$ cat config.mk
export PLATFORM = ihp-sg13g2
export DESIGN_NAME = inv_byte_permutation_unit_flat
export DESIGN_NICKNAME = d
export VERILOG_FILES = /design/src/rtl/inv_byte_permutation_unit_if.sv /design/src/rtl/inv_byte_permutation_unit.sv /design/src/flat_wrapper.sv
export SDC_FILE = /design/constraint.sdc
export NUM_CORES = 1
export LEC_CHECK = 0
export BUFFER_PORTS_ARGS = -buffer_cell sg13g2_buf_4
export CAP_MARGIN = 20
export CORE_ASPECT_RATIO = 2
export CORE_UTILIZATION = 36
export CTS_BUF_LIST = sg13g2_buf_2 sg13g2_buf_4 sg13g2_buf_8
export DETAILED_ROUTE_END_ITERATION = 6
export RECOVER_POWER = 50
export SLEW_MARGIN = 20
export SYNTH_ARGS = -nofsm -noshare
export SYNTH_HDL_FRONTEND = slang
export SYNTH_SLANG_ARGS = --single-unit
$ cat constraint.sdc
create_clock -name clk -period 1.6 [get_ports clk]
set_input_delay 0.24 -clock clk [delete_from_list [all_inputs] [get_ports clk]]
set_output_delay 0.24 -clock clk [all_outputs]
set_load 0.01 [all_outputs]
$ cat src/rtl/inv_byte_permutation_unit_if.sv
// Byte-stream bundle for the (inverse) ShiftRows permutation unit.
// master drives the input stream and output backpressure; slave is the unit itself.
interface inv_byte_permutation_unit_if;
  logic       in_valid;
  logic [7:0] in_byte;
  logic       in_ready;
  logic       out_valid;
  logic [7:0] out_byte;
  logic       out_ready;
  logic       out_last;

  modport master (
    output in_valid, in_byte, out_ready,
    input  in_ready, out_valid, out_byte, out_last
  );

  modport slave (
    input  in_valid, in_byte, out_ready,
    output in_ready, out_valid, out_byte, out_last
  );
endinterface

$ cat src/rtl/inv_byte_permutation_unit.sv
// Streaming AES (Inv)ShiftRows: collects 16-byte column-major blocks into a
// ping-pong buffer and replays each block in row-shifted order.
module inv_byte_permutation_unit #(
  parameter bit INVERSE = 1'b1
) (
  input  logic                          clk,
  input  logic                          rst,
  input  logic                          rst_synch,
  inv_byte_permutation_unit_if.slave    bus
);

  logic [7:0] mem [0:1][0:15];
  logic [1:0] full;
  logic       wbank;
  logic       rbank;
  logic [3:0] wcnt;
  logic [3:0] rcnt;

  logic in_fire;
  logic out_fire;

  // Output index k = 4c + r reads the byte that sits in the same row, with
  // the column rotated by r; 2-bit arithmetic supplies the mod 4.
  function automatic logic [3:0] src_idx(input logic [3:0] k);
    logic [1:0] r;
    logic [1:0] c;
    logic [1:0] sc;
    r  = k[1:0];
    c  = k[3:2];
    sc = INVERSE ? (c - r) : (c + r);
    return {sc, r};
  endfunction

  assign bus.in_ready  = ~full[wbank];
  assign bus.out_valid = full[rbank];
  assign bus.out_byte  = mem[rbank][src_idx(rcnt)];
  assign bus.out_last  = full[rbank] & (rcnt == 4'd15);

  assign in_fire  = bus.in_valid & bus.in_ready;
  assign out_fire = full[rbank] & bus.out_ready;

  // NOTE: the data banks have no reset; a bank is only read once its full
  // flag proves all 16 bytes were written, so reset flops would buy nothing.
  always_ff @(posedge clk) begin
    if (in_fire && !rst_synch) begin
      mem[wbank][wcnt] <= bus.in_byte;
    end
  end

  // NOTE: sequential state uses non-blocking assignments only, so every
  // right-hand side below sees the pre-edge value regardless of statement order.
  always_ff @(posedge clk or posedge rst) begin
    if (rst) begin
      full  <= 2'b00;
      wbank <= 1'b0;
      rbank <= 1'b0;
      wcnt  <= 4'd0;
      rcnt  <= 4'd0;
    end else if (rst_synch) begin
      full  <= 2'b00;
      wbank <= 1'b0;
      rbank <= 1'b0;
      wcnt  <= 4'd0;
      rcnt  <= 4'd0;
    end else begin
      // Fill and drain never target the same bank: a filling bank is empty,
      // a draining bank is full.
      if (in_fire) begin
        wcnt <= wcnt + 4'd1;
        if (wcnt == 4'd15) begin
          full[wbank] <= 1'b1;
          wbank       <= ~wbank;
        end
      end
      if (out_fire) begin
        rcnt <= rcnt + 4'd1;
        if (rcnt == 4'd15) begin
          full[rbank] <= 1'b0;
          rbank       <= ~rbank;
        end
      end
    end
  end

endmodule
$ cat src/flat_wrapper.sv
// flat-port wrapper written by rule: the top's interface ports become plain ports
module inv_byte_permutation_unit_flat 
#(
  parameter bit INVERSE = 1'b1
)
  (clk, rst, rst_synch, bus_in_valid, bus_in_byte, bus_out_ready, bus_in_ready, bus_out_valid, bus_out_byte, bus_out_last);
  inv_byte_permutation_unit_if bus_i ();
  input  logic clk;
  input  logic rst;
  input  logic rst_synch;
  input wire logic [$bits(bus_i.in_valid)-1:0] bus_in_valid;
  input wire logic [$bits(bus_i.in_byte)-1:0] bus_in_byte;
  input wire logic [$bits(bus_i.out_ready)-1:0] bus_out_ready;
  output wire logic [$bits(bus_i.in_ready)-1:0] bus_in_ready;
  output wire logic [$bits(bus_i.out_valid)-1:0] bus_out_valid;
  output wire logic [$bits(bus_i.out_byte)-1:0] bus_out_byte;
  output wire logic [$bits(bus_i.out_last)-1:0] bus_out_last;
  assign bus_i.in_valid = bus_in_valid;
  assign bus_i.in_byte = bus_in_byte;
  assign bus_i.out_ready = bus_out_ready;
  assign bus_in_ready = bus_i.in_ready;
  assign bus_out_valid = bus_i.out_valid;
  assign bus_out_byte = bus_i.out_byte;
  assign bus_out_last = bus_i.out_last;
  inv_byte_permutation_unit #(.INVERSE(INVERSE)) u_core (.clk(clk), .rst(rst), .rst_synch(rst_synch), .bus(bus_i));
endmodule
==> results of run 1 <==
==> power by group through the flow <==
stage / clock (mW) / combinational (mW) / sequential, mW
after floorplan: 0 / 0.560 / 9.63
after global placement: 0 / 0.784 / 9.67
after detailed placement: 0 / 0.789 / 9.67
after CTS: 4.05 / 0.800 / 9.58
after global routing: 4.29 / 0.874 / 9.59
final: 4.00 / 0.797 / 9.58
==> critical path: cells and delay by family (launching register included) <==
family                 cells  cell delay [ns]
buffers and inverters      4             0.46
DFF                        1             0.24
AOI/OAI and AO/OA          2             0.22
and+or+nand+nor            2             0.19
muxes                      1             0.12
==> timing repair <==
action | 4_1_cts | 5_1_grt
hold endpoints to repair | 0 | 0
setup buffers | 13 | 3
resized for setup | 31 | 5
pin swaps | 6 | 4
setup endpoints to repair | 8 | 8
==> metal layers <==
| metal | vias to the layer above | wire (um) | GRT usage [%] |
|---|---|---|---|
| Metal1 | 4010 | - | - |
| Metal5 | - | 0 | 0 |
| Metal2 | 3664 | 26700 | 19.7 |
| Metal3 | 152 | 16300 | 9.25 |
| Metal4 | 0 | 1840 | 0.418 |
==> final cells by class <==
type	count	area, sq um	area share [%]
clock inverters	1	10.9	0.0400
repair buffers	166	1900	6.98
inverters	11	59.9	0.220
flip-flops and latches	268	13100	48.2
multi-input cells	517	9110	33.5
tie cells	256	1860	6.82
clock buffers	49	1160	4.24
==> sequential cells by signal (all words and copies together), names as in the netlist <==
| name | count |
|---|---|
| u_core.mem | 256 |
| u_core.rcnt | 4 |
| u_core.wcnt | 4 |
| u_core.full | 2 |
| u_core.rbank | 1 |
| u_core.wbank | 1 |
==> layout by cell type, fill, tap and decap left out, drive strengths merged <==
cell / n
tiehi: 256
nor4: 4
buf: 212
nand2: 25
xnor2: 7
mux2: 278
and2: 3
a21o: 7
nand3: 10
a22oi: 6
xor2: 4
or2: 5
nand3b: 2
dfrbpq: 268
dlygate4sd2: 3
nand4: 3
nor2b: 12
o21ai: 14
nor3: 11
nor2: 31
inv: 12
mux4: 61
a21oi: 12
a221oi: 6
or3: 1
nand2b: 15
==> path summary, 6_finish.rpt <==
kind	endpoint	slack, ns	cells past startpoint
min reg2reg	u_core.mem[0][53]$_DFFE_PP_	0.32	1
max reg2reg	u_core.mem[0][3]$_DFFE_PP_	0.03	6
min	u_core.wcnt[1]$_DFFE_PP0P_	0.12	2
max	bus_out_byte[7]	-0.15	9
max in group asynchronous	u_core.full[0]$_DFF_PP0_	0.90	3
min in group asynchronous	u_core.wcnt[2]$_DFFE_PP0P_	0.38	2
==> kinds of logic after synthesis <==
family / count (synthesis) / share of synthesized area, %
multiplexers: 339 / 31.7
flip-flops: 268 / 56.4
AND/OR/NAND/NOR: 122 / 4.59
buffers and inverters: 113 / 4.53
AO/OA/AOI/OAI: 45 / 2.05
XOR/XNOR: 11 / 0.686
other: 1 / 0.0312
==> through the flow <==
stage | TNS [ns] | hold slack, ns | cells | setup slack, ns | cell area [sq um]
global placement | 0 | 0.303 | 1202 | 0.0127 | 25700
finish | -1.02 | 0.116 | 1268 | -0.147 | 27200
detailed placement | 0 | 0.309 | 1202 | 0.0117 | 25700
CTS | -1.44 | 0.0876 | 1265 | -0.196 | 27200
global route | -3.96 | 0.0640 | 1268 | -0.273 | 27200
floorplan | 0 | 0.291 | 1154 | 0.268 | 25100
==> results.toml, run 1 <==
[status]
status = "finished, violations left"
violations = "setup timing"

[placement]
place_congestion = 0.443
hpwlAfterDp_mm = 33.2
port_buffers = 23

[cells_and_area]
fin_util_pct = 42.8
num-fill-cells = 3644
n_antenna_cell = 0
layout-drive-gt1-share_pct = 12.5
nets = 1276
syn_to_final_growth_pct = 17.0

[timing]
min_period_ns = 1.75
worstMarginPinSlew_ns = 0.388
finalMaxSlewViolations = 0
drv_fanout = 0
fin_ws_ns = -0.147
max_freq_mhz = 572
hold_viol_final = 0
min_period_over_period_pct = 109
rsz0062_at_grt = "true"
setup_viol = 8
max_slew_margin_pct = 84.5
finalClockSkew_ns = 0.00771

[global_routing]
grt_pass1_wl_mm = 65.6
gr-total-overflow = 0
grt_usage_pct = 7.09
grt_pass1_vias = 8341
grt_start_max_net_pins = 9
antenna_found_initial = 0

[setup_path]
slowest_delay_ns = 0.24
startpoint_type = "register"
worst_ep_arrival_time_ns = 1.51
cp.required_ns = 1.36
critPathSlowestCell = "dfrbpq_2"
cp_max_fo = 7
crit_path_cell_trace = "buf_8, buf_4, buf_8, mux4_1, or2_1, nand3_1, a21oi_2, a21o_1, buf_4"
startpoint = "u_core.rcnt[1]$_DFFE_PP0P_"
setup.worst_path.class = "register to output pin"
end_kind = "output pin"
crit-reg2reg-launch = "u_core.wbank$_DFFE_PP0P_"

[power]
p_int_mw = 12.2
p_clk_share_pct = 27.8
ir_worst_vdd_v = 0.00965
switching_share_pct = 15.4
power.density_nw_per_um2 = 528
power_mw = 14.4
seqPwrFrac_pct = 66.6
p_sw_mw = 2.22
pwr-share-comb_pct = 5.5
cellLeakagePower_nw = 2440

[clock_tree]
holdBufCountCts = 0
cts_inserted_buffers = 43
cts_tree = "done"
cts_max_level = 3
root_buffer = "buf_8"
clk_pin_slew_ns = 0.03
clk_latency_ns = 0.29
cts_buffer_depth = 3
clock-sinks = 268

[floorplanning]
fp.dieH_um = 395
die-area_sq_um = 84700
start_util_pct = 36.6
nWellTaps = 0
die_w_um = 215
core_sq_um = 63600
rows = 94
pin_count = 24

[synthesis]
ys_types = 32
yosysSeqAreaShare_pct = 56.4
syn_area_sq_um = 23300
syn_area_per_cell_sq_um = 25.9
synth-seq-cells = 268
synthCells = 899
synth.most_common_cell = "mux2_1"
yosys-top-cells-count = "mux2_1 (277), dfrbpq_1 (268), mux4_1 (61)"
synth_area_leaders = "dfrbpq_1 (56%), mux2_1 (22%), mux4_1 (10%)"
synth_top_area_cell = "dfrbpq_1"
synthFlopType = "dfrbpq_1"
ys_warn_count = 1
yosysTopAreaCellShare_pct = 56.4

[hold_path]
hold_class = "primary input to register"
worstHoldStart = "rst_synch"

[detailed_routing]
drc_errors = 0
drtPass1Iterations = 4
drtIter0Drc = 429
routed-via-count = 7826
via_per_inst = 6.17
finalWirelength_mm = 44.9
wl_per_cell_um = 35.4
postRouteAntennaNets = 0

[flow_run]
drv_cap = 0
Note: power is estimated with default switching activity, not from simulation.
==> run 2: changes to the inputs <==
--- a/config.mk
+++ b/config.mk
@@ -11,6 +11,7 @@
 export CORE_UTILIZATION = 36
 export CTS_BUF_LIST = sg13g2_buf_2 sg13g2_buf_4 sg13g2_buf_8
 export DETAILED_ROUTE_END_ITERATION = 6
+export PLACE_DENSITY = 0.5
 export RECOVER_POWER = 50
 export SLEW_MARGIN = 20
 export SYNTH_ARGS = -nofsm -noshare
==> run 2 against run 1 <==
  * The flow still finishes with violations (setup timing)
  * Register-to-register slack got worse by 0.10 ns
  * Combinational power increased by 6.9%
  * Worst hold slack improved by 0.029 ns
  * Critical path depth decreased by 2
  * Clock power increased by 2%
  * Highest routed layer is now Metal5
  * Power increased by 0.73%
  * Clock skew increased by 0.0018 ns
  * Critical path type unchanged
  * Wire length increased by 9.0%
  * Design area increased by 2.2%
  * Die area unchanged
  * Setup slack got worse by 0.088 ns
  * Via count increased by 0.93%
==> results.toml, run 2 (synthesized netlist as in run 1, its figures left out) <==
[placement]
hpwlAfterDp_mm = 36.3
numPlacedInstances = 1230
place_ws_ns = -0.387
dpl-instance-area_sq_um = 25900
place_congestion = 0.453
port_buffers = 23

[timing]
min_period_over_period_pct = 115
hold_viol_final = 0
finalClockSkew_ns = 0.00947
finalMaxSlewViolations = 0
max_slew_margin_pct = 80.5
max_freq_mhz = 545
setup_viol = 40
fin_ws_ns = -0.235
worstMarginPinSlew_ns = 0.490
rsz0062_at_grt = "true"
min_period_ns = 1.83
finalSetupTns_ns = -3.01
drv_fanout = 0

[power]
power.density_nw_per_um2 = 521
p_sw_mw = 2.29
cellLeakagePower_nw = 2410
ir_worst_vdd_v = 0.0107
pwr-share-comb_pct = 5.9
switching_share_pct = 15.8
p_int_mw = 12.2
seqPwrFrac_pct = 66.1
p_clk_share_pct = 28.0

[setup_path]
crit_path_cell_trace = "buf_8, buf_16, buf_1, mux4_1, mux4_1, mux2_1, buf_4"
end_kind = "output pin"
crit_top_cell = "mux4_1"
cp_max_fo = 5
startpoint_type = "register"
slowest_delay_ns = 0.33
crit_family = "multiplexers"
setup.worst_path.class = "register to output pin"
critPathSlowestCell = "mux4_1"
worst_ep_arrival_time_ns = 1.59
cp.buffers_inverters = 4
cp.required_ns = 1.36

[clock_tree]
holdBufCountCts = 0
cts_max_level = 3
clk_pin_slew_ns = 0.04
cts_buffer_depth = 3
clock-sinks = 268
cts_tree = "done"
cts_inserted_buffers = 43
root_buffer = "buf_8"
clk_latency_ns = 0.30

[detailed_routing]
drtPass1Iterations = 4
routed-via-count = 7899
drtIter0Drc = 437
finalWirelength_mm = 48.9
postRouteAntennaNets = 0
drc_errors = 0
wl_per_cell_um = 37.6
via_per_inst = 6.07

[floorplanning]
core_sq_um = 63600
nWellTaps = 0
die-area_sq_um = 84700
pin_count = 24
start_util_pct = 36.6
rows = 94
die_w_um = 215
fp.dieH_um = 395

[cells_and_area]
largest_reg_flops = 256
nets = 1310
design_area_sq_um = 27800
final_cell_count_no_fill = 1302
layout_common_cells = "mux2_1 (276), dfrbpq_1 (264), tiehi (256), buf_1 (87), buf_8 (72)"
n_antenna_cell = 0
syn_to_final_growth_pct = 19.6
final_common_cell = "mux2_1"
top_regs = "u_core.mem: 256 flops, u_core.rcnt: 4 flops, u_core.wcnt: 4 flops"
top_register = "u_core.mem"
fin_util_pct = 43.7
layout-drive-gt1-share_pct = 14.3

[flow_run]
drv_cap = 0

[global_routing]
gr-total-overflow = 0
antenna_found_initial = 0
grt_pass1_wl_mm = 70.6
grt_usage_pct = 7.84
grt_pass1_vias = 8382
grt_start_max_net_pins = 9

[status]
violations = "setup timing"
status = "finished, violations left"

[hold_path]
hold_class = "primary input to register"
-- run 2: layout make-up --
class | instances | area [sq um]
Clock buffer | 49 | 1160
Multi-Input combinational cell | 517 | 9140
Sequential cell | 268 | 13100
Fill cell | 3640 | 35800
Tie cell | 256 | 1860
Clock inverter | 1 | 10.9
Inverter | 11 | 61.7
Timing Repair Buffer | 200 | 2460
-- run 2: power groups by stage --
stage | logic (mW) | clock network, mW | registers (mW)
4_1_cts | 0.848 | 4.13 | 9.58
3_3_place_gp | 0.828 | 0 | 9.67
3_5_place_dp | 0.822 | 0 | 9.67
5_1_grt | 0.945 | 4.38 | 9.59
6_report | 0.852 | 4.06 | 9.58
2_1_floorplan | 0.560 | 0 | 9.63
-- run 2: what timing repair did --
| action | in CTS | in global routing |
|---|---|---|
| endpoints found under the setup margin | 9 | 30 |
| cloned | 0 | 0 |
| resized for setup | 64 | 23 |
| hold endpoints to repair | 0 | 0 |
| pin swaps | 13 | 6 |
| setup buffers | 19 | 6 |
-- run 2: through the flow --
step	total power, mW	hold WS, ns
3_3_place_gp	10.5	0.308
6_report	14.5	0.146
3_5_place_dp	10.5	0.310
2_1_floorplan	10.2	0.291
4_1_cts	14.6	0.113
5_1_grt	14.9	0.108
-- run 2: per-layer routing --
layer / vias up / share of wire [%] / track usage [%] / wire, um
Metal2: 3669 / 58 / 21.7 / 28600
Metal1: 4065 / - / - / -
Metal5: - / 0.031 / 0 / 15
Metal3: 163 / 37 / 10.4 / 18200
Metal4: 2 / 4.4 / 0.372 / 2160
-- run 2: path summary, 6_finish.rpt --
path | startpoint | to | slack (ns) | cells after the start
worst max register to register | u_core.wbank$_DFFE_PP0P_ | u_core.mem[0][101]$_DFFE_PP_ | -0.07 | 6
max in group asynchronous | rst | u_core.wbank$_DFFE_PP0P_ | 0.89 | 3
worst max-delay path | u_core.rbank$_DFFE_PP0P_ | bus_out_byte[3] | -0.23 | 7
min in group asynchronous | rst | u_core.rcnt[0]$_DFFE_PP0P_ | 0.50 | 2
worst min-delay path | bus_in_valid | u_core.full[0]$_DFF_PP0_ | 0.15 | 3
worst min register to register | u_core.mem[1][102]$_DFFE_PP_ | u_core.mem[1][102]$_DFFE_PP_ | 0.32 | 1
-- run 2: worst min-delay path, delay by kind of cell --
kind / cells / cell delay [ns]
compound gates: 1 / 0.06
simple gates: 1 / 0.05
buf+inv: 1 / 0.06
==> run 3: changes to the inputs <==
==> constraint.sdc (replaced) <==
create_clock -name clk -period 2.2 [get_ports clk]
set_input_delay 0.33 -clock clk [delete_from_list [all_inputs] [get_ports clk]]
set_output_delay 0.33 -clock clk [all_outputs]
set_load 0.01 [all_outputs]
==> run 3 against run 2 <==
  * The run now ends clean
  * Sequential share of layout area is 2.1 points higher
  * Clock power is 27% lower
  * Via count is 3.2% lower
  * Clock-buffer cell count stayed put
  * Utilization is 1.9 points lower
  * Worst hold slack better by 0.047 ns
  * Final cell count is 4.5% lower
  * First-iteration DRC count is 1.1% higher
  * Sequential power is 27% lower
  * Non-clock buffer count is 59 lower
  * Power is 27% lower
  * Design area is 4.3% lower
  * Critical endpoint is now bus_out_byte[4]
  * Highest routed layer unchanged
==> results.toml, run 3 (synthesized netlist as in run 1, its figures left out) <==
[status]
status = "complete, no violations"

[global_routing]
grt_pass1_wl_mm = 70.1
grt_pass1_vias = 8232
grt_use_metal4_pct = 0
grt_busiest_layer = "Metal2"
gr-total-overflow = 0
grt.metal3_usage_pct = 10.7
grt_usage_pct = 7.81
grt_use_metal2_pct = 21.6
antenna_found_initial = 0
grt_start_max_net_pins = 9

[clock_tree]
clock-sinks = 268
cts_tree = "done"
root_buffer = "buf_8"
clk_latency_ns = 0.31
cts_max_level = 3
cts_buffer_depth = 3
holdBufCountCts = 0
clk_pin_slew_ns = 0.04
cts_inserted_buffers = 43

[placement]
hpwlAfterDp_mm = 36.7
port_buffers = 23
place_ws_ns = 0.297
place_congestion = 0.451
numPlacedInstances = 1192

[setup_path]
end_kind = "output pin"
cp.required_ns = 1.87
crit-reg2reg-launch = "u_core.wbank$_DFFE_PP0P_"
setup.worst_path.class = "register to output pin"
worstRegToRegCells = 6
worst_ep_arrival_time_ns = 1.76
rrSetupSlack_ns = 0.33
startpoint_type = "register"
reg2reg_to = "u_core.mem[0][6]$_DFFE_PP_"
cp_max_fo = 8

[timing]
min_period_ns = 2.09
setup_viol = 0
finalMaxSlewViolations = 0
drv_fanout = 0
fin_ws_ns = 0.111
max_slew_margin_pct = 84.7
worstMarginPinSlew_ns = 0.383
min_period_over_period_pct = 95.0
hold_viol_final = 0
max_freq_mhz = 479
finalClockSkew_ns = 0.00937
rsz0062_at_grt = "true"

[floorplanning]
start_util_pct = 36.6
die_w_um = 215
rows = 94
die-area_sq_um = 84700
nWellTaps = 0
core_sq_um = 63600
fp.dieH_um = 395
pin_count = 24

[detailed_routing]
dr_wl_metal3_mm = 18.4
drtPass1Iterations = 4
postRouteAntennaNets = 0
drc_errors = 0
routed-via-count = 7645
finalWirelength_mm = 49.0
drtIter0Drc = 442
wl_metal4_um = 502
via_per_inst = 6.15
wl_per_cell_um = 39.4
metal2Wirelength_mm = 30.0

[cells_and_area]
n_antenna_cell = 0
final_cell_count_no_fill = 1243
final_common_cell = "mux2_1"
layout_common_cells = "mux2_1 (278), dfrbpq_1 (267), tiehi (256), buf_1 (95), mux4_1 (61)"
largest_reg_flops = 256
syn_to_final_growth_pct = 14.4
top_register = "u_core.mem"
layout-drive-gt1-share_pct = 8.05
nets = 1251
top_regs = "u_core.mem: 256 flops, u_core.rcnt: 4 flops, u_core.wcnt: 4 flops"

[hold_path]
min_to = "u_core.full[0]$_DFF_PP0_"
worstHoldStart = "rst_synch"
hold_depth = 2
hold_class = "primary input to register"

[power]
ir_worst_vdd_v = 0.0133
cellLeakagePower_nw = 2450
power.density_nw_per_um2 = 395

[flow_run]
drv_cap = 0
-- run 3: changes by cell type in the layout (fill, tap and decap cells not counted), moves of 3 or more --
cell      before  now
nor2_2         5    1
dfrbpq_1     264  267
buf_16         7    0
buf_2         43   13
buf_1         87   95
buf_8         72   55
nor2_1        26   30
buf_4         38   25
dfrbpq_2       4    1
-- run 3: critical path: stages (launching register included) --
cell and delay [ns]:
dfrbpq_1 0.21, buf_1 0.18, nor2b_1 0.30, a221oi_1 0.16
a21o_1 0.19, a21oi_1 0.14, mux2_1 0.16, buf_4 0.11
-- run 3: area by class of cell --
class                           instances  area [sq um]
Sequential cell                       268         13100
Tie cell                              256          1860
Fill cell                            3709         37000
Timing Repair Buffer                  141          1340
Clock inverter                          1          10.9
Clock buffer                           49          1160
Inverter                               11          59.9
Multi-Input combinational cell        517          9070
-- run 3: per-layer routing --
layer / share of wire [%] / vias to the layer above
Metal5: 0.0020 / -
Metal4: 1.0 / 2
Metal3: 38 / 67
Metal2: 61 / 3628
Metal1: - / 3948
-- run 3: worst max path at each step --
| stage | startpoint | end | slack, ns | cells past startpoint |
|---|---|---|---|---|
| floorplan | u_core.rbank$_DFFE_PP0P_ | bus_out_byte[1] | 0.78 | 5 |
| global placement | u_core.rcnt[3]$_DFFE_PP0P_ | bus_out_byte[7] | 0.32 | 8 |
| detailed placement | u_core.rcnt[1]$_DFFE_PP0P_ | bus_out_byte[7] | 0.30 | 8 |
| CTS | u_core.rcnt[1]$_DFFE_PP0P_ | bus_out_byte[7] | -0.03 | 8 |
| global route | u_core.rcnt[1]$_DFFE_PP0P_ | bus_out_byte[7] | -0.09 | 8 |
| finish | u_core.rcnt[0]$_DFFE_PP0P_ | bus_out_byte[4] | 0.11 | 7 |
-- run 3: metrics by stage --
step	area [sq um]	setup TNS, ns	util, %	power (mW)	hold slack (ns)
after global routing	26600	-0.223	41.9	10.8	0.136
after detailed placement	25500	0	40.0	7.62	0.309
after global placement	25500	0	40.0	7.62	0.303
after floorplan	25100	0	-	7.41	0.291
after CTS	26600	-0.0253	41.9	10.6	0.156
final	26600	0	41.9	10.5	0.192
-- run 3: power by group --
part	internal, mW	total, mW	switching, mW
logic	0.309	0.571	0.262
clock network	1.64	2.97	1.32
registers	6.89	6.98	0.0889
-- run 3: what timing repair did --
action                                  in CTS  in global routing
endpoints found under the setup margin       7                  6
cloned                                       0                  0
gates resized for setup                      4                  7
endpoints found under the hold margin        0                  0
setup buffers                                0                  1
pin swaps                                    1                  1
